$ cat src/rtl/mem_access_ctrl.sv
// Initiator side of the DataMemory port: load, store and block-copy sequencing
// behind a valid/ready request handshake.
//
// state     | meaning
// ----------+------------------------------------------------------
// S_IDLE    | waiting for a request, req_ready=1
// S_LOAD    | single read, resp_data captured on exit
// S_STORE   | single write, commits on exit
// S_COPY_RD | read src+idx into the copy buffer
// S_COPY_WR | write buffer to dst+idx, then advance idx
// S_RESP    | one-cycle completion pulse
module mem_access_ctrl #(
  parameter int ADDR_W = 8,
  parameter int DATA_W = 8
) (
  input  logic              clk,
  input  logic              RST,
  input  logic              req_valid,
  output logic              req_ready,
  input  logic [1:0]        req_op,
  input  logic [ADDR_W-1:0] req_addr,
  input  logic [ADDR_W-1:0] req_addr2,
  input  logic [ADDR_W-1:0] req_len,
  input  logic [DATA_W-1:0] req_wdata,
  output logic              resp_valid,
  output logic [DATA_W-1:0] resp_data,
  output logic              busy,
  output logic [ADDR_W-1:0] memAddress,
  output logic [DATA_W-1:0] memWriteData,
  output logic              MemRead,
  output logic              MemWrite,
  input  logic [DATA_W-1:0] memReadData
);

  typedef enum logic [2:0] {
    S_IDLE    = 3'd0,
    S_LOAD    = 3'd1,
    S_STORE   = 3'd2,
    S_COPY_RD = 3'd3,
    S_COPY_WR = 3'd4,
    S_RESP    = 3'd5
  } state_t;

  localparam logic [1:0] OP_LOAD  = 2'b00;
  localparam logic [1:0] OP_STORE = 2'b01;
  localparam logic [1:0] OP_COPY  = 2'b10;

  state_t            state, state_nxt;
  logic [ADDR_W-1:0] addr_q, addr2_q, len_q, idx_q;
  logic [ADDR_W-1:0] idx_inc;
  logic [DATA_W-1:0] wdata_q, buf_q, resp_data_q;
  logic              accept;

  assign accept  = (state == S_IDLE) && req_valid;
  assign idx_inc = idx_q + {{(ADDR_W-1){1'b0}}, 1'b1};

  always_ff @(posedge clk or posedge RST) begin
    if (RST) state <= S_IDLE;
    else     state <= state_nxt;
  end

  always_comb begin
    state_nxt = state;
    case (state)
      S_IDLE: begin
        if (req_valid) begin
          case (req_op)
            OP_LOAD:  state_nxt = S_LOAD;
            OP_STORE: state_nxt = S_STORE;
            OP_COPY:  state_nxt = (req_len != '0) ? S_COPY_RD : S_RESP;
            default:  state_nxt = S_RESP;
          endcase
        end
      end
      S_LOAD:    state_nxt = S_RESP;
      S_STORE:   state_nxt = S_RESP;
      S_COPY_RD: state_nxt = S_COPY_WR;
      S_COPY_WR: state_nxt = (idx_inc == len_q) ? S_RESP : S_COPY_RD;
      S_RESP:    state_nxt = S_IDLE;
      default:   state_nxt = S_IDLE;
    endcase
  end

  // Request fields are frozen at accept; the bus is driven only from these copies.
  always_ff @(posedge clk or posedge RST) begin
    if (RST) begin
      addr_q      <= '0;
      addr2_q     <= '0;
      len_q       <= '0;
      wdata_q     <= '0;
      idx_q       <= '0;
      buf_q       <= '0;
      resp_data_q <= '0;
    end else begin
      if (accept) begin
        addr_q  <= req_addr;
        addr2_q <= req_addr2;
        len_q   <= req_len;
        wdata_q <= req_wdata;
        idx_q   <= '0;
      end
      if (state == S_LOAD)    resp_data_q <= memReadData;
      if (state == S_COPY_RD) buf_q       <= memReadData;
      if (state == S_COPY_WR) idx_q       <= idx_inc;
    end
  end

  always_comb begin
    req_ready    = 1'b0;
    busy         = 1'b1;
    resp_valid   = 1'b0;
    MemRead      = 1'b0;
    MemWrite     = 1'b0;
    memAddress   = '0;
    memWriteData = '0;
    case (state)
      S_IDLE: begin
        req_ready = 1'b1;
        busy      = 1'b0;
      end
      S_LOAD: begin
        MemRead    = 1'b1;
        memAddress = addr_q;
      end
      S_STORE: begin
        MemWrite     = 1'b1;
        memAddress   = addr_q;
        memWriteData = wdata_q;
      end
      S_COPY_RD: begin
        MemRead    = 1'b1;
        memAddress = addr_q + idx_q;
      end
      S_COPY_WR: begin
        MemWrite     = 1'b1;
        memAddress   = addr2_q + idx_q;
        memWriteData = buf_q;
      end
      S_RESP:  resp_valid = 1'b1;
      default: busy = 1'b1;
    endcase
  end

  assign resp_data = resp_data_q;

endmodule

$ cat config.mk
export PLATFORM = asap7
export DESIGN_NAME = mem_access_ctrl
export DESIGN_NICKNAME = d
export VERILOG_FILES = /design/src/rtl/mem_access_ctrl.sv
export SDC_FILE = /design/constraint.sdc
export NUM_CORES = 1
export LEC_CHECK = 0
export BUFFER_PORTS_ARGS = -buffer_cell BUFx2_ASAP7_75t_R
export CELL_PAD_IN_SITES_DETAIL_PLACEMENT = 1
export CELL_PAD_IN_SITES_GLOBAL_PLACEMENT = 1
export CORE_AREA = 0.8 0.8 14.3 14.5
export CORNER = TC
export DETAILED_ROUTE_END_ITERATION = 6
export DIE_AREA = 0 0 15.1 15.3
export PLACE_DENSITY_LB_ADDON = 0.08
export SYNTH_ARGS = -nofsm -noshare
export SYNTH_HDL_FRONTEND = slang
export SYNTH_SLANG_ARGS = --single-unit
export TNS_END_PERCENT = 10
$ cat constraint.sdc
# times in ps, capacitances in fF
create_clock -name clk -period 340 [get_ports clk]
set_clock_uncertainty 15 [all_clocks]
set_input_delay 17 -clock clk [delete_from_list [all_inputs] [get_ports clk]]
set_output_delay 17 -clock clk [all_outputs]
set_load 1 [all_outputs]
$ cat asap7_excerpts/config.mk
# From asap7/config.mk (excerpt)
# The design's config.mk overrides what is set with ?=.
export DONT_USE_CELLS          = *x1p*_ASAP7* *xp*_ASAP7*
export DONT_USE_CELLS          += SDF* ICG*
export PLACE_DENSITY ?= 0.60
export MIN_ROUTING_LAYER       ?= M2
export MIN_CLK_ROUTING_LAYER   ?= M4
export MAX_ROUTING_LAYER       ?= M7
$ cat asap7_excerpts/tech.lef
# From asap7/lef/asap7_tech_1x_201209.lef (excerpt)
LAYER M2
  TYPE ROUTING ;
  DIRECTION HORIZONTAL ;
  WIDTH 0.018 ;
  PITCH 0.045 0.036 ;
END M2
LAYER M3
  TYPE ROUTING ;
  DIRECTION VERTICAL ;
  PITCH 0.036 ;
  WIDTH 0.018 ;
END M3
LAYER M4
  TYPE ROUTING ;
  DIRECTION HORIZONTAL ;
  PITCH 0.048 ;
  WIDTH 0.024 ;
END M4
LAYER M5
  TYPE ROUTING ;
  DIRECTION VERTICAL ;
  PITCH 0.048 ;
  WIDTH 0.024 ;
END M5
LAYER M6
  TYPE ROUTING ;
  DIRECTION HORIZONTAL ;
  PITCH 0.064 ;
  WIDTH 0.032 ;
END M6
LAYER M7
  TYPE ROUTING ;
  DIRECTION VERTICAL ;
  PITCH 0.064 ;
  WIDTH 0.032 ;
  TYPE ROUTING ;
  DIRECTION VERTICAL ;
END M7
# From asap7/lef/asap7sc7p5t_28_R_1x_220121a.lef (excerpt)
SITE asap7sc7p5t
  CLASS CORE ;
  SIZE 0.054 BY 0.270 ;
END asap7sc7p5t
$ cat asap7_excerpts/setRC.tcl
# From asap7/setRC.tcl (excerpt)
# kohm/um and fF/um, for estimates until the routed wires are extracted.
set_layer_rc -layer M2 -resistance 4.62311E-02 -capacitance 1.84542E-01
set_layer_rc -layer M3 -resistance 3.63251E-02 -capacitance 1.53955E-01
set_layer_rc -layer M4 -resistance 2.03083E-02 -capacitance 1.89434E-01
set_layer_rc -layer M5 -resistance 1.93005E-02 -capacitance 1.71593E-01
set_layer_rc -layer M6 -resistance 1.18619E-02 -capacitance 1.76146E-01
set_layer_rc -layer M7 -resistance 1.25311E-02 -capacitance 1.47030E-01
set_wire_rc -signal -resistance 3.23151E-02 -capacitance 1.73323E-01
set_wire_rc -clock -resistance 5.13971E-02 -capacitance 1.44549E-01
$ cat asap7_excerpts/cells.lib
/* Parts of the Liberty data used for synthesis and timing (excerpt, values as in the source). It
   holds, for a selection of cell families, the type with the most total area after synthesis of run
   1. Some cells of the worst setup path after layout of run 1 are included. Delay tables are given
   for some arcs of that path. Further tables are examples, with their first few index points only.
   All files have the units and conditions of the first. Other cells, attributes and tables are
   omitted. */
/* asap7/lib/NLDM/asap7sc7p5t_AO_RVT_TT_nldm_211120.lib.gz */
library (asap7sc7p5t_AO_RVT_TT_nldm_211120) {
  delay_model : table_lookup;
  capacitive_load_unit (1,ff);
  leakage_power_unit : "1pW";
  time_unit : "1ps";
  voltage_unit : "1V";
  nom_temperature : 25;
  nom_voltage : 0.7;
  operating_conditions (PVT_0P7V_25C) {
    process : 1;
    temperature : 25;
    voltage : 0.7;
  }
  lu_table_template (delay_template_7x7_x1) {
    variable_1 : input_net_transition;
    variable_2 : total_output_net_capacitance;
  }
  cell (AO21x2_ASAP7_75t_R) {
    area : 0.10206;
    pin (Y) {
      direction : output;
      function : "(A1 * A2) + (B)";
      timing () {
        related_pin : "A1";
        timing_sense : positive_unate;
        timing_type : combinational;
        cell_fall (delay_template_7x7_x1) {
          index_1 ("5, 10, 20, 40, 80, 160, 320");
          index_2 ("1.44, 2.88, 5.76, 11.52, 23.04, 46.08, 92.16");
          values ( \
            "24.2869, 27.7812, 33.5188, 43.5906, 62.6349, 100.13, 174.899", \
            "25.6917, 29.1681, 34.9186, 45.0047, 64.0458, 101.542, 176.311", \
            "28.9825, 32.4551, 38.2093, 48.3022, 67.3462, 104.846, 179.63", \
            "35.1656, 38.66, 44.4161, 54.5548, 73.5718, 111.081, 185.851", \
            "44.5791, 48.2551, 54.2084, 64.4383, 83.5897, 121.102, 195.862", \
            "57.4978, 61.4716, 67.5228, 78.0676, 97.2472, 134.912, 209.729", \
            "75.2702, 79.7476, 86.4822, 97.1886, 116.34, 153.848, 228.79" \
          );
        }
      }
    }
    pin (A1) {
      direction : input;
      capacitance : 0.556339;
    }
    pin (A2) {
      direction : input;
      capacitance : 0.5718;
    }
    pin (B) {
      direction : input;
      capacitance : 0.572446;
    }
  }
}
/* asap7/lib/NLDM/asap7sc7p5t_INVBUF_RVT_TT_nldm_220122.lib.gz */
library (asap7sc7p5t_INVBUF_RVT_TT_nldm_211120) {
  lu_table_template (delay_template_7x7_x1) {
    variable_1 : input_net_transition;
    variable_2 : total_output_net_capacitance;
  }
  cell (BUFx3_ASAP7_75t_R) {
    area : 0.08748;
    pin (Y) {
      direction : output;
      function : "A";
      timing () {
        related_pin : "A";
        timing_sense : positive_unate;
        timing_type : combinational;
        cell_fall (delay_template_7x7_x1) {
          index_1 ("5, 10, 20, 40, 80, 160, 320");
          index_2 ("1.44, 2.88, 5.76, 11.52, 23.04, 46.08, 92.16");
          values ( \
            "16.6395, 18.8667, 22.6254, 29.2754, 41.9648, 67.0208, 116.975", \
            "18.3329, 20.5664, 24.3236, 30.9962, 43.6936, 68.7655, 118.733", \
            "22.0225, 24.2364, 27.9728, 34.4761, 47.1618, 72.2073, 122.171", \
            "28.2286, 30.5576, 34.4179, 41.1153, 53.6814, 78.6843, 128.637", \
            "36.802, 39.3076, 43.3931, 50.3196, 63.009, 88.0221, 137.98", \
            "48.5232, 51.374, 55.7983, 62.9923, 75.8811, 100.929, 150.946", \
            "64.3952, 67.6884, 72.6856, 80.5673, 93.6845, 118.575, 168.232" \
          );
        }
      }
    }
    pin (A) {
      direction : input;
      capacitance : 0.62959;
    }
  }
}
/* asap7/lib/NLDM/asap7sc7p5t_OA_RVT_TT_nldm_211120.lib.gz */
library (asap7sc7p5t_OA_RVT_TT_nldm_211120) {
  cell (OA21x2_ASAP7_75t_R) {
    area : 0.10206;
    leakage_power () {
      value : 177.822;
    }
    pin (Y) {
      direction : output;
      function : "(A1 * B) + (A2 * B)";
    }
    pin (A1) {
      direction : input;
      capacitance : 0.554684;
    }
    pin (A2) {
      direction : input;
      capacitance : 0.584891;
    }
    pin (B) {
      direction : input;
      capacitance : 0.572654;
    }
  }
}
/* asap7/lib/NLDM/asap7sc7p5t_SEQ_RVT_TT_nldm_220123.lib */
library (asap7sc7p5t_SEQ_RVT_TT_nldm_220123) {
  power_lut_template (passive_power_template_7x1) {
    variable_1 : input_transition_time;
  }
  cell (DFFASRHQNx1_ASAP7_75t_R) {
    area : 0.37908;
    leakage_power () {
      value : 288.555;
    }
    pin (QN) {
      direction : output;
      function : "IQN";
    }
    pin (CLK) {
      direction : input;
      capacitance : 0.462899;
      internal_power () {
        when : "(!D * !RESETN * !SETN * !QN)";
        rise_power (passive_power_template_7x1) {
          index_1 ("5, 10");
          values ( \
            "0.267014, 0.264108" \
          );
        }
      }
    }
    pin (D) {
      direction : input;
      capacitance : 0.561679;
    }
    pin (RESETN) {
      direction : input;
      capacitance : 0.73979;
    }
    pin (SETN) {
      direction : input;
      capacitance : 1.07945;
    }
    ff (IQN,IQNN) {
      clear : "!SETN";
      clocked_on : "CLK";
      next_state : "!D";
      preset : "!RESETN";
    }
  }
}
/* asap7/lib/NLDM/asap7sc7p5t_SIMPLE_RVT_TT_nldm_211120.lib.gz */
library (asap7sc7p5t_SIMPLE_RVT_TT_nldm_211120) {
  lu_table_template (delay_template_7x7_x1) {
    variable_1 : input_net_transition;
    variable_2 : total_output_net_capacitance;
  }
  cell (NAND2x1_ASAP7_75t_R) {
    area : 0.08748;
    leakage_power () {
      value : 91.2355;
    }
    pin (Y) {
      direction : output;
      function : "(!A) + (!B)";
    }
    pin (A) {
      direction : input;
      capacitance : 0.990183;
    }
    pin (B) {
      direction : input;
      capacitance : 0.990331;
    }
  }
  cell (OR3x2_ASAP7_75t_R) {
    area : 0.10206;
    pin (Y) {
      direction : output;
      function : "(A) + (B) + (C)";
      timing () {
        related_pin : "C";
        timing_sense : positive_unate;
        timing_type : combinational;
        cell_fall (delay_template_7x7_x1) {
          index_1 ("5, 10, 20, 40, 80, 160, 320");
          index_2 ("1.44, 2.88, 5.76, 11.52, 23.04, 46.08, 92.16");
          values ( \
            "35.0402, 39.1877, 45.799, 56.8547, 76.6244, 114.465, 189.48", \
            "36.1763, 40.3225, 46.9183, 57.9874, 77.7488, 115.599, 190.615", \
            "38.1917, 42.3487, 48.9779, 60.0371, 79.8043, 117.647, 192.675", \
            "42.0813, 46.2295, 52.843, 63.8436, 83.6166, 121.312, 196.322", \
            "48.1552, 52.4161, 59.243, 70.4861, 90.3417, 128.208, 203.253", \
            "57.3211, 61.8759, 69.0057, 80.5717, 100.905, 138.785, 213.782", \
            "71.7453, 76.6106, 84.2146, 96.2526, 116.785, 155.01, 230.372" \
          );
        }
      }
    }
    pin (A) {
      direction : input;
      capacitance : 0.59146;
    }
    pin (B) {
      direction : input;
      capacitance : 0.551112;
    }
    pin (C) {
      direction : input;
      capacitance : 0.58047;
    }
  }
}
---- Cells and area after synthesis of run 1, for the excerpt's cell types ----
instances and area
  cell type                      number  area of all instances (sq um)
  DFFASRHQNx1                    59      22.366
  OA21x2                         59      6.022
  NAND2x1                        51      4.461
  types not in the excerpt (31)  196     20.704
  all cells                      365     53.552

---- Worst setup path after layout of run 1, arc by arc ----
Loads are pin plus wire capacitance. Wire resistance can move a delay away from a plain table lookup.
launch
  path type ............................... reg-to-output
  clock arrival at the launching flip-flop .. 62.0 ps
arcs
  cell type    arc      edge in and out  wire delay to the input (ps)  input transition (ps)  fanout  load (fF)  arc delay (ps)
  DFFASRHQNx1  CLK->QN  rise->fall       0.0                           20.7                   3       2.74       71.5
  BUFx3        A->Y     fall->fall       0.2                           37.5                   4       2.94       29.8
  OR3x2        C->Y     fall->fall       0.3                           12.4                   8       6.49       48.2
  AO21x2       A1->Y    fall->fall       1.1                           33.5                   3       1.98       34.4
  OR3x1        B->Y     fall->fall       0.2                           13.7                   2       1.53       33.4
  OR4x1        D->Y     fall->fall       0.1                           18.1                   2       2.10       46.2
  AO21x1       A2->Y    fall->fall       0.2                           24.4                   1       1.13       26.1
  AO31x2       A2->Y    fall->fall       0.1                           12.7                   1       0.95       20.2
  BUFx3        A->Y     fall->fall       0.1                           7.6                    1       1.20       17.1
end of the path
  arrival time ............................ 391.3 ps
  required time ........................... 308.0 ps
  setup slack ............................. -83.3 ps

==> summary.md, run 1 <==
| Metric | Value |
|---|---|
| Fin. Hold Viols | 0 |
| Initial Utilization | just under 30% |
| H-tree levels | 3 |
| Clk root buf | BUFx4 |
| Routed length per instance | 1.91 um |
| RePlAce Congestion | 0.537 |
| Worst hold-check path type | in -> reg |
| Total Wirelength | ~1500 um |
| Drt via density | roughly 6.0 |
| Synth Area per Inst | 0.147 sq um |
| CP Launch Type | flop |
| Unique masters post-synth | 34 |
| Largest net degree at the start of global routing | 39 |
| Global-route wire length before repair | roughly 2300 um |
| Die area | ~230 sq um |
| Die Y | 15.3 um |
| CP max FO | 8 |
| Synth area leaders | DFFASRHQNx1 (42%), OA21x2 (11%), NAND2x1 (8.3%) |
| Clock power share | about 11% |
| Most common library cell in the layout ignoring fill and taps | BUFx2 |
| Seq/Total Area, Yosys | 41.8% |
| Gr usage total | under 10% |
| CP Class | reg -> out |
| Failing checks | negative setup slack |
| Worst-path clk slew | 22 ps |
| Period utilisation layout | 125% |
| Worst VDD drop | roughly 0.0039 V |
| Highest clock rate | 2360 MHz |
| P_int | between 0.0009 and 0.001 W |
| RSZ-0062 raised after global routing | yes |
| Combinational share of power | between 60% and 70% |
| Setup slack after layout | -83.3 ps |
| Sequential share of power | 27.1% |
| Leading area contributor after synthesis | DFFASRHQNx1 |
| Commonest cells after routing, fill and taps aside | BUFx2 (204), BUFx3 (62), OA21x2 (59), DFFASRHQNx1 (59), TIEHIx1 (59) |
| Later-pin clock latency in the skew report | around 63 ps |
| Fin crit period | approximately 420 ps |
| Final ANT Viol Nets | 0 |
| Port bufs | 73 |
| Placement Rows | 50 |
| Status | finished with violations |
| Pwr per Cell Area | 19,000 mW/mm^2 |
| Layout area overhead | 49.8% |
| P_leak | around 64 nW |
| Crit end category | output port |
| Final setup fails | 9 |
| WL M3 | roughly 750 um |
| Rel. slew slack | between 60% and 70% |
| Gr ovfl total | 0 |
| Final Hold Slack | 5.61 ps |
| Clock Path Buffers | 2 |
| Slew Limit Fails | 0 |
| TritonCTS Buffers | 9 |
| Share of cells above drive strength 1 | 60.3% |
| Fin util | approximately 44% |
| Die X | 15.1 um |
| Final net count | just over 700 |
| # IOs | 74 |
| Core Area | 182 sq um |
| Max_cap viols | 0 |
| Worst slew pin tran | roughly 99 ps |
| Req. time, crit path | between 300 and 400 ps |
| CTS tree | built |
| Share of the synthesized area in the top cell type | 41.8% |
| DRC | 0 |
| Vias in the first global route | between 4,000 and 5,000 |
| TritonRoute pass-1 iters | 4 |
| Placed cells | roughly 630 |
| Ys Warns | 1 |
| CP arrival | slightly below 400 ps |
| Routed M2 length | roughly 610 um |
| Fin cells | 783 |
| Post-DP HPWL | about 1000 um |
| Synthesized cell area | approximately 54 sq um |
| Vias | 4,676 |
| # diodes | 0 |
| Cells after synthesis | roughly 370 |
| Clk sink count | 59 |
| Register bit total from synthesis | 59 |
| Sw frac | ~37% |
| DRT iter0 DRCs | 34 |
| Sw power | about 0.00056 W |
| M4 WL post-DR | around 80 um |
-- per-layer routing --
layer  vias up  GRT usage, %  share of wire [%]
M4          51          2.16                5.3
M5           0          3.03                3.4
M6           0             0                  0
M7           -             0                  0
M2        2608          17.8                 41
M3         181          17.1                 50
M1        1836             -                  -
-- Yosys cell counts --
| master | count |
|---|---|
| OAI22x1 | 15 |
| OR4x1 | 6 |
| MAJx2 | 4 |
| INVx1 | 21 |
| AO32x1 | 1 |
| OA21x2 | 59 |
| AO22x1 | 2 |
| XOR2x2 | 2 |
| NAND2x1 | 51 |
| TIEHIx1 | 1 |
| AOI211x1 | 1 |
| OR3x1 | 10 |
| OA33x2 | 1 |
| OAI21x1 | 9 |
| NOR2x1 | 6 |
| OA31x2 | 4 |
| DFFASRHQNx1 | 59 |
| AND4x1 | 5 |
| NAND3x1 | 2 |
| AND5x1 | 2 |
| AND3x1 | 4 |
| AO221x1 | 2 |
| OR2x2 | 10 |
| AOI21x1 | 3 |
| XNOR2x2 | 18 |
| INVx2 | 1 |
| AO211x2 | 1 |
| AO21x1 | 19 |
| OR5x1 | 4 |
| OA211x2 | 4 |
| BUFx6f | 2 |
| AO31x2 | 2 |
| BUFx2 | 25 |
| AND2x2 | 9 |
-- area by class of cell --
cell class,instances,area [sq um]
clock buffer,13,1.55
clock inverter,3,0.233
fill,1265,101
inverter,22,1.02
multi-input combinational,256,28.3
sequential,59,22.4
tap,100,2.92
tie,59,2.58
timing repair buffer,271,21.2
-- flip-flops by register name (all words and copies together), names as in the netlist --
register and flops:
idx_q 8, wdata_q 8, buf_q 8, addr_q 8
addr2_q 8, resp_data 8, state 3, len_q 8
-- what timing repair did --
item | in CTS | in global routing
setup endpoints to repair | 38 | 40
resized for setup | 6 | 16
endpoints found under the hold margin | 72 | 10
pin swaps | 3 | 11
hold buffers | 129 | 10
setup buffers | 1 | 2
-- worst paths after layout --
path | to | slack, ps | cells after the start | start
min reg2reg | resp_data[2] | 56 | 2 | resp_data[2]
min | len_q[6] | 6 | 4 | req_valid
min in group asynchronous | addr_q[0] | 18 | 6 | RST
max | memAddress[7] | -83 | 8 | state[1]
max in group asynchronous | state[2] | 248 | 6 | RST
max reg2reg | state[2] | -17 | 8 | idx_q[0]
-- kinds of logic (layout without fill, tap and decap cells) --
family | count (synthesis) | after routing | share of synthesized area, %
compound gates | 123 | 123 | 26.7
simple gates | 109 | 109 | 18.7
buf+inv | 49 | 309 | 5.77
xor+xnor | 20 | 20 | 5.99
fa+ha+maj | 4 | 4 | 0.980
other cells | 1 | 59 | 0.0817
flops | 59 | 59 | 41.8
-- power by group through the flow --
stage	registers (W)	clock network [W]	logic, W
detailed placement	0.000421	0	0.000865
global route	0.000421	0.000179	0.000988
floorplan	0.000414	0	0.000633
global placement	0.000420	0	0.000861
finish	0.000413	0.000168	0.000941
CTS	0.000415	0.000172	0.000923
-- metrics by stage --
stage | worst slack, ps | instance area, sq um | setup TNS (ps) | total power (W)
6_report | -83.3 | 80.2 | -520 | 0.00152
3_3_place_gp | -18.1 | 67.4 | -61.5 | 0.00128
3_5_place_dp | -23.6 | 67.4 | -98.8 | 0.00129
2_1_floorplan | -25.3 | 56.1 | -38.6 | 0.00105
4_1_cts | -86.0 | 78.9 | -560 | 0.00151
5_1_grt | -97.5 | 80.2 | -728 | 0.00159
-- worst max-delay path, stage by stage, from the launching register on --
cell and delay [ps]:
DFFASRHQNx1 72, BUFx3 30, OR3x2 48, AO21x2 34, OR3x1 33, OR4x1 46
AO21x1 26, AO31x2 20, BUFx3 17
(Power assumes the default switching activity.)
==> run 2, diff against run 1 <==
--- a/config.mk
+++ b/config.mk
@@ -7,12 +7,13 @@
 export LEC_CHECK = 0
 export BUFFER_PORTS_ARGS = -buffer_cell BUFx2_ASAP7_75t_R
 export CELL_PAD_IN_SITES_DETAIL_PLACEMENT = 1
-export CELL_PAD_IN_SITES_GLOBAL_PLACEMENT = 1
+export CELL_PAD_IN_SITES_GLOBAL_PLACEMENT = 2
 export CORE_AREA = 0.8 0.8 14.3 14.5
 export CORNER = TC
 export DETAILED_ROUTE_END_ITERATION = 6
 export DIE_AREA = 0 0 15.1 15.3
 export PLACE_DENSITY_LB_ADDON = 0.08
+export SETUP_SLACK_MARGIN = 20.0
 export SYNTH_ARGS = -nofsm -noshare
 export SYNTH_HDL_FRONTEND = slang
 export SYNTH_SLANG_ARGS = --single-unit
==> run 2 against run 1 <==
The run still ends with negative setup slack unresolved. Critical path depth increased by 1. Non-clock buffer count increased by 12. Worst hold slack improved by 1.0 ps. Cell area increased by 2.3%. Total power increased by 3.5%. Clock-buffer cell count decreased by 2. Sequential power about the same. Highest routed layer unchanged. Die area unchanged. Utilization increased by 1.0 points. Via count about the same. Critical path type unchanged.
==> summary.md, run 2 (synthesis gave the netlist of run 1 again) <==
| Metric | Value |
|---|---|
| Req. time, crit path | 308 ps (about the same) |
| Pwr per Cell Area | 19,200 mW/mm^2 (+1.2%) |
| DRT iter0 DRCs | 84 (+150%) |
| Failing checks | negative setup slack |
| Layout area overhead | 53.1% |
| Die X | 15.1 um (unchanged) |
| Worst VDD drop | 0.00329 V (-15%) |
| Commonest cells after routing, fill and taps aside | BUFx2 (205), BUFx3 (66), OA21x2 (59), DFFASRHQNx1 (59), TIEHIx1 (59) |
| Vias | 4,673 (-0.064%) |
| Flip-flop and latch area | 22.4 sq um (unchanged) |
| Gr usage total | 7.95% (-0.27 points) |
| Clock Path Buffers | 2 (unchanged) |
| WL M3 | 748 um (-0.80%) |
| Highest clock rate | 2370 MHz (+0.53%) |
| Routed length per instance | 1.83 um (-4.7%) |
| Place WS | -29.7 ps (-6.10 ps) |
| H-tree levels | 3 (unchanged) |
| RSZ-0062 raised after global routing | yes |
| Crit path top cell by count | BUFx3 |
| Total Wirelength | 1450 um (-3.2%) |
| CP bufs+invs | 3 (+1) |
| Initial Utilization | 29.5% (unchanged) |
| Multi-input gate area | 28.5 sq um (+0.51%) |
| Largest net degree at the start of global routing | 60 (+54%) |
| Vias in the first global route | 4,826 (+3.5%) |
| Slew Limit Fails | 0 (unchanged) |
| Placed cells | 634 (+1.4%) |
| Period utilisation layout | 124% (-0.66 points) |
| Max_cap viols | 0 (unchanged) |
| # diodes | 0 (unchanged) |
| CTS tree | built |
| Rel. slew slack | 39.4% (-30 points) |
| Final setup fails | 9 (unchanged) |
| RePlAce Congestion | 0.546 (+1.7%) |
| DRC | 0 (unchanged) |
| Final ANT Viol Nets | 0 (unchanged) |
| Setup slack after layout | -81.1 ps (+2.25 ps) |
| CP Class | reg -> out |
| M4 WL post-DR | 76 um (-5.0%) |
| Drt via density | 5.88 (-1.6%) |
| TritonCTS Buffers | 9 (unchanged) |
| Cells along the critical path | BUFx3, OR3x2, BUFx3, AO211x2, AO221x1, OA31x2, XNOR2x2, OAI22x1, BUFx2 |
| Fin crit period | 421 ps (-2.25 ps) |
| Gr ovfl total | 0 (unchanged) |
| Worst-path clk slew | 23 ps (about the same) |
| Delay of the slowest critical-path stage | 73 ps (+2 ps) |
| P_leak | 67.9 nW (+6.1%) |
| Fillcell total | 1,258 (-0.55%) |
| Share of cells above drive strength 1 | 61.0% (+0.69 points) |
| Clk root buf | BUFx4 |
| Placement Rows | 50 (unchanged) |
| CP Launch Type | flop |
| TritonRoute pass-1 iters | 2 (-2) |
| Later-pin clock latency in the skew report | 63 ps (about the same) |
| Routed M2 length | 590 um (-3.8%) |
| Total power draw | 0.00157 W (+3.5%) |
| Most common library cell in the layout ignoring fill and taps | BUFx2 |
| Status | finished with violations |
| Fin util | 45.2% (+1.0 points) |
| Post-DP HPWL | 1020 um (-2.7%) |
| Fin cells | 795 (+1.5%) |
| Die Y | 15.3 um (unchanged) |
| Worst slew pin tran | 194 ps (+95.0 ps) |
| Fin. Hold Viols | 0 (unchanged) |
| Crit path max-delay family | compound AO/OA/AOI/OAI gates |
| CP max FO | 7 (-1) |
| Final Hold Slack | 6.64 ps (+1.03 ps) |
| Die area | 231 sq um (unchanged) |
| Crit end category | output port |
| Core Area | 182 sq um (unchanged) |
| Final net count | 735 (+1.7%) |
| Port bufs | 73 (unchanged) |
| # IOs | 74 (unchanged) |
| Global-route wire length before repair | 2290 um (-2.3%) |
| Worst hold-check path type | in -> async |
| CP max stage cell | DFFASRHQNx1 |
| CP arrival | 389 ps (-2 ps) |
| Clk sink count | 59 (unchanged) |
[run 2: routing by layer]
metal / share of wire, % / vias to the layer above / track usage [%]
M7: 0 / - / 0
M6: 0 / 0 / 0
M5: 2.4 / 0 / 2.08
M4: 5.2 / 43 / 2.37
M3: 52 / 163 / 17.1
M2: 41 / 2607 / 17.0
M1: - / 1860 / -
[run 2: cell type report]
type	count	area share, %
multi-input combinational	256	34.7
timing repair buffer	283	27.9
sequential	59	27.3
tap	100	3.56
tie	59	3.15
clock buffer	11	1.58
inverter	22	1.28
clock inverter	5	0.516
[run 2: timing repair]
item                                    CTS  global route
resized for setup                        19            20
hold buffers                            132             4
cloned                                    0             0
pin swaps                                10            10
endpoints found under the hold margin    99             4
setup buffers                             5             4
endpoints found under the setup margin   24            50
[run 2: report_power, final]
part / switching [W] / internal [W] / total (W)
Clock: 0.0000862 / 0.0000766 / 0.000163
Combinational: 0.000415 / 0.000583 / 0.000998
Sequential: 0.0000798 / 0.000334 / 0.000414
Total: 0.000581 / 0.000994 / 0.00157
[run 2: final timing paths]
kind / cells past startpoint / slack [ps] / to / start
setup / recovery: 9 / -81 / memAddress[6] / state[1]
hold / removal: 4 / 7 / len_q[7] / RST
setup reg to reg: 8 / -14 / state[2] / idx_q[0]
hold reg to reg: 2 / 56 / resp_data[7] / resp_data[7]
max in group asynchronous: 4 / 255 / addr2_q[7] / RST
min in group clk: 5 / 10 / state[1] / req_op[0]
[run 2: worst reg2reg max path: cells and delay by family, from the launching register on]
family                 cells  stage delay (ps)
and+or+nand+nor            5              182
AOI/OAI and AO/OA          2               49
buffers and inverters      1               26
DFF                        1               67
[run 2: through the flow]
stage | instance area (sq um) | TNS, ps
CTS | 80.5 | -532
finish | 82.0 | -478
detailed placement | 68.1 | -156
floorplan | 56.2 | -30.8
global route | 82.0 | -652
global placement | 68.1 | -133
==> run 3, diff against run 2 <==
--- a/config.mk
+++ b/config.mk
@@ -5,13 +5,14 @@
 export SDC_FILE = /design/constraint.sdc
 export NUM_CORES = 1
 export LEC_CHECK = 0
+export ABC_AREA = 1
 export BUFFER_PORTS_ARGS = -buffer_cell BUFx2_ASAP7_75t_R
 export CELL_PAD_IN_SITES_DETAIL_PLACEMENT = 1
 export CELL_PAD_IN_SITES_GLOBAL_PLACEMENT = 2
-export CORE_AREA = 0.8 0.8 14.3 14.5
+export CORE_AREA = 0.8 0.8 14.8 15
 export CORNER = TC
 export DETAILED_ROUTE_END_ITERATION = 6
-export DIE_AREA = 0 0 15.1 15.3
+export DIE_AREA = 0 0 15.6 15.8
 export PLACE_DENSITY_LB_ADDON = 0.08
 export SETUP_SLACK_MARGIN = 20.0
 export SYNTH_ARGS = -nofsm -noshare
==> constraint.sdc (replaced) <==
# times in ps, capacitances in fF
create_clock -name clk -period 520 [get_ports clk]
set_clock_uncertainty 15 [all_clocks]
set_input_delay 26 -clock clk [delete_from_list [all_inputs] [get_ports clk]]
set_output_delay 26 -clock clk [all_outputs]
set_load 1 [all_outputs]
==> run 3 against run 2 <==
The run now ends clean. Synthesized area up 7.5%. Cell area down 7.3%. Non-clock buffer count decreased by 108. Final cell count fell by 1.9%. Sequential power fell by 39%. Register-to-register slack improved by 160 ps. Worst setup slack better by 130 ps. Flip-flop and latch count stayed put. Clock power down 26%. Wire length increased by 0.90%. Total power is 45% lower. Sequential share of layout area up 2.1 points. Critical path type unchanged. Critical endpoint is now memAddress[7]. Largest power group unchanged. Highest routed layer unchanged.
==> summary.md, run 3 <==
| Metric | Value |
|---|---|
| Status | finished, final reports clean |
| Ys Warns | 1 (unchanged) |
| Drt via density | 5.94 (+1.1%) |
| Worst flop-to-flop path startpoint | idx_q[1] |
| CP Launch Type | flop |
| Post-DP HPWL | 1070 um (+4.9%) |
| Port bufs | 73 (unchanged) |
| Slew Limit Fails | 0 (unchanged) |
| Commonest cells after routing, fill and taps aside | BUFx2 (168), INVx1 (75), DFFASRHQNx1 (59), TIEHIx1 (59), AO21x1 (54) |
| Final setup fails | 0 (-9) |
| R2r endpoint | state[1] |
| Rel. slew slack | 47.2% (+7.8 points) |
| Ys async rst share | 100% (unchanged) |
| Synthesized cell area | 57.6 sq um (+7.5%) |
| # diodes | 0 (unchanged) |
| Worst-path clk slew | 22 ps (-2 ps) |
| Placement Rows | 52 (+4.0%) |
| Seq/Total Area, Yosys | 38.9% (-2.9 points) |
| Final Hold Slack | 1.01 ps (-5.63 ps) |
| Unique masters post-synth | 29 (-15%) |
| Layout area overhead | 32.1% |
| RePlAce Congestion | 0.543 (-0.66%) |
| Period utilisation layout | approximately nine tenths |
| P_leak | 52.5 nW (-23%) |
| Share of the synthesized area in the top cell type | 38.9% (-2.9 points) |
| Top-count cell post-synth | INVx1 |
| TritonCTS Buffers | 9 (unchanged) |
| Worst reg-to-reg path cell count | 10 (+2) |
| Gr usage total | 7.46% (-0.49 points) |
| Commonest cells post-synth | INVx1 (76), DFFASRHQNx1 (59), AO21x1 (54) |
| # IOs | 74 (unchanged) |
| Die area | 246 sq um (+6.7%) |
| CP arrival | 432 ps (+43 ps) |
| Placed cell areas | 67.1 sq um (-1.5%) |
| Clock Path Buffers | 2 (unchanged) |
| Cells after synthesis | 449 (+23%) |
| H-tree levels | 3 (unchanged) |
| Highest clock rate | around 2100 MHz |
| Total Wirelength | 1460 um (+0.90%) |
| Gr ovfl total | 0 (unchanged) |
| Flop-to-flop setup slack | 148 ps (+163 ps) |
| CP Class | reg -> out |
| Later-pin clock latency in the skew report | 62 ps (about the same) |
| Fillcell total | 1,302 (+3.5%) |
| Clk root buf | BUFx4 |
| Vias in the first global route | 4,680 (-3.0%) |
| Core Area | 196 sq um (+8.2%) |
| Die X | 15.6 um (+3.3%) |
| Fin. Hold Viols | 0 (unchanged) |
| Max_cap viols | 0 (unchanged) |
| Final net count | 716 (-2.6%) |
| Worst hold-check path type | in -> async |
| Synth Area per Inst | 0.128 sq um (-13%) |
| Die Y | 15.8 um (+3.3%) |
| CP max FO | 18 (+11) |
| Largest net degree at the start of global routing | 37 (-38%) |
| Req. time, crit path | 479 ps (+171 ps) |
| RSZ-0062 raised after global routing | no |
| Worst slew pin tran | 169 ps (-25.0 ps) |
| Register bit total from synthesis | 59 (unchanged) |
| Most used DFF post-synth | DFFASRHQNx1 |
| DRT iter0 DRCs | 110 (+31%) |
| Vias | 4,635 (-0.81%) |
| Crit end category | output port |
| Worst VDD drop | 0.00212 V (-36%) |
| Share of cells above drive strength 1 | 33.9% (-27 points) |
| TritonRoute pass-1 iters | 4 (+2) |
| Synth area leaders | DFFASRHQNx1 (39%), AO21x1 (8.2%), NOR2x1 (7.3%) |
| Pwr per Cell Area | 11,400 mW/mm^2 (-41%) |
| Routed length per instance | 1.88 um (+2.8%) |
| Setup TNS | 0 ps (+478 ps) |
| CTS tree | built |
| Final ANT Viol Nets | 0 (unchanged) |
| Most common library cell in the layout ignoring fill and taps | BUFx2 |
| Initial Utilization | 29.3% (-0.19 points) |
| DRC | 0 (unchanged) |
| Clk sink count | 59 (unchanged) |
| Fin crit period | between 400 and 500 ps |
| CTS resizes | 0 (-19) |
| Global-route wire length before repair | 2300 um (+0.13%) |
| Leading area contributor after synthesis | DFFASRHQNx1 |
| Fin area | 76.0 sq um (-7.3%) |
[run 3: changes by cell type in the layout (fill, tap and decap cells not counted), moves of 33 or more]
cell and delta:
BUFx3 -59, INVx1 +58, OA21x2 -58, NOR2x1 +42, BUFx2 -37, AO21x1 +36
AND3x1 +33
[run 3: stage by stage]
stage                     util [%]  instances  worst slack [ps]  total power (W)
after floorplan                  -        507               172         0.000649
after global placement        34.2        669               106         0.000731
after detailed placement      34.2        669              97.6         0.000734
after CTS                     38.4        773              26.0         0.000871
after global routing          38.7        780              28.2         0.000910
final                         38.7        780              47.0         0.000866
[run 3: cells by family after synthesis]
kind of cell | count (synthesis) | synth area share (%)
compound gates | 120 | 21.7
xor+xnor | 14 | 3.90
buf+inv | 102 | 9.70
flops | 59 | 38.9
other cells | 1 | 0.0760
simple gates | 153 | 25.8
[run 3: how the worst max path moves through the flow]
stage / to / startpoint / slack (ps) / cells after the start
after CTS: memAddress[7] / state[2] / 26 / 12
after floorplan: memAddress[7] / state[2] / 172 / 11
after global routing: memAddress[7] / state[2] / 28 / 13
after global placement: memAddress[7] / state[2] / 106 / 12
after detailed placement: memAddress[7] / state[2] / 98 / 12
final: memAddress[7] / state[2] / 47 / 13
[run 3: report_power, final]
part	internal (W)	total (W)	switching, W	leakage (nW)
combinational	0.000218	0.000492	0.000274	40.2
clock	0.0000650	0.000120	0.0000547	2.48
sequential	0.000208	0.000254	0.0000464	9.79
[run 3: what timing repair did]
item,CTS,global route
setup buffers,0,1
endpoints found under the setup margin,0,4
hold buffers,88,6
hold endpoints to repair,86,6
[run 3: critical path: stages (launching register included)]
cell and delay [ps]:
DFFASRHQNx1 62, BUFx6f 25, INVx5 18, NOR2x2 17
NAND2x2 47, NAND2x1 30, AOI21x1 25, INVx1 19
OAI21x1 20, AOI21x1 21, OAI21x1 23, AND2x2 25
OAI21x1 9, BUFx2 21
[run 3: per-layer routing]
layer	GRT usage, %	vias to the layer above	routed length [um]
M7	0	-	0
M6	0	0	0
M5	2.06	0	37
M4	2.03	46	75
M3	16.2	148	754
M2	15.8	2598	596
M1	-	1843	-
[run 3: layout make-up]
cell class / count / area (sq um) / area share [%]
repair buffers: 175 / 12.9 / 17.0
tie cells: 59 / 2.58 / 3.39
multi-input cells: 287 / 29.6 / 38.9
clock buffers: 14 / 1.78 / 2.34
inverters: 80 / 3.62 / 4.76
well taps: 104 / 3.03 / 3.99
clock inverters: 2 / 0.160 / 0.211
flip-flops and latches: 59 / 22.4 / 29.4
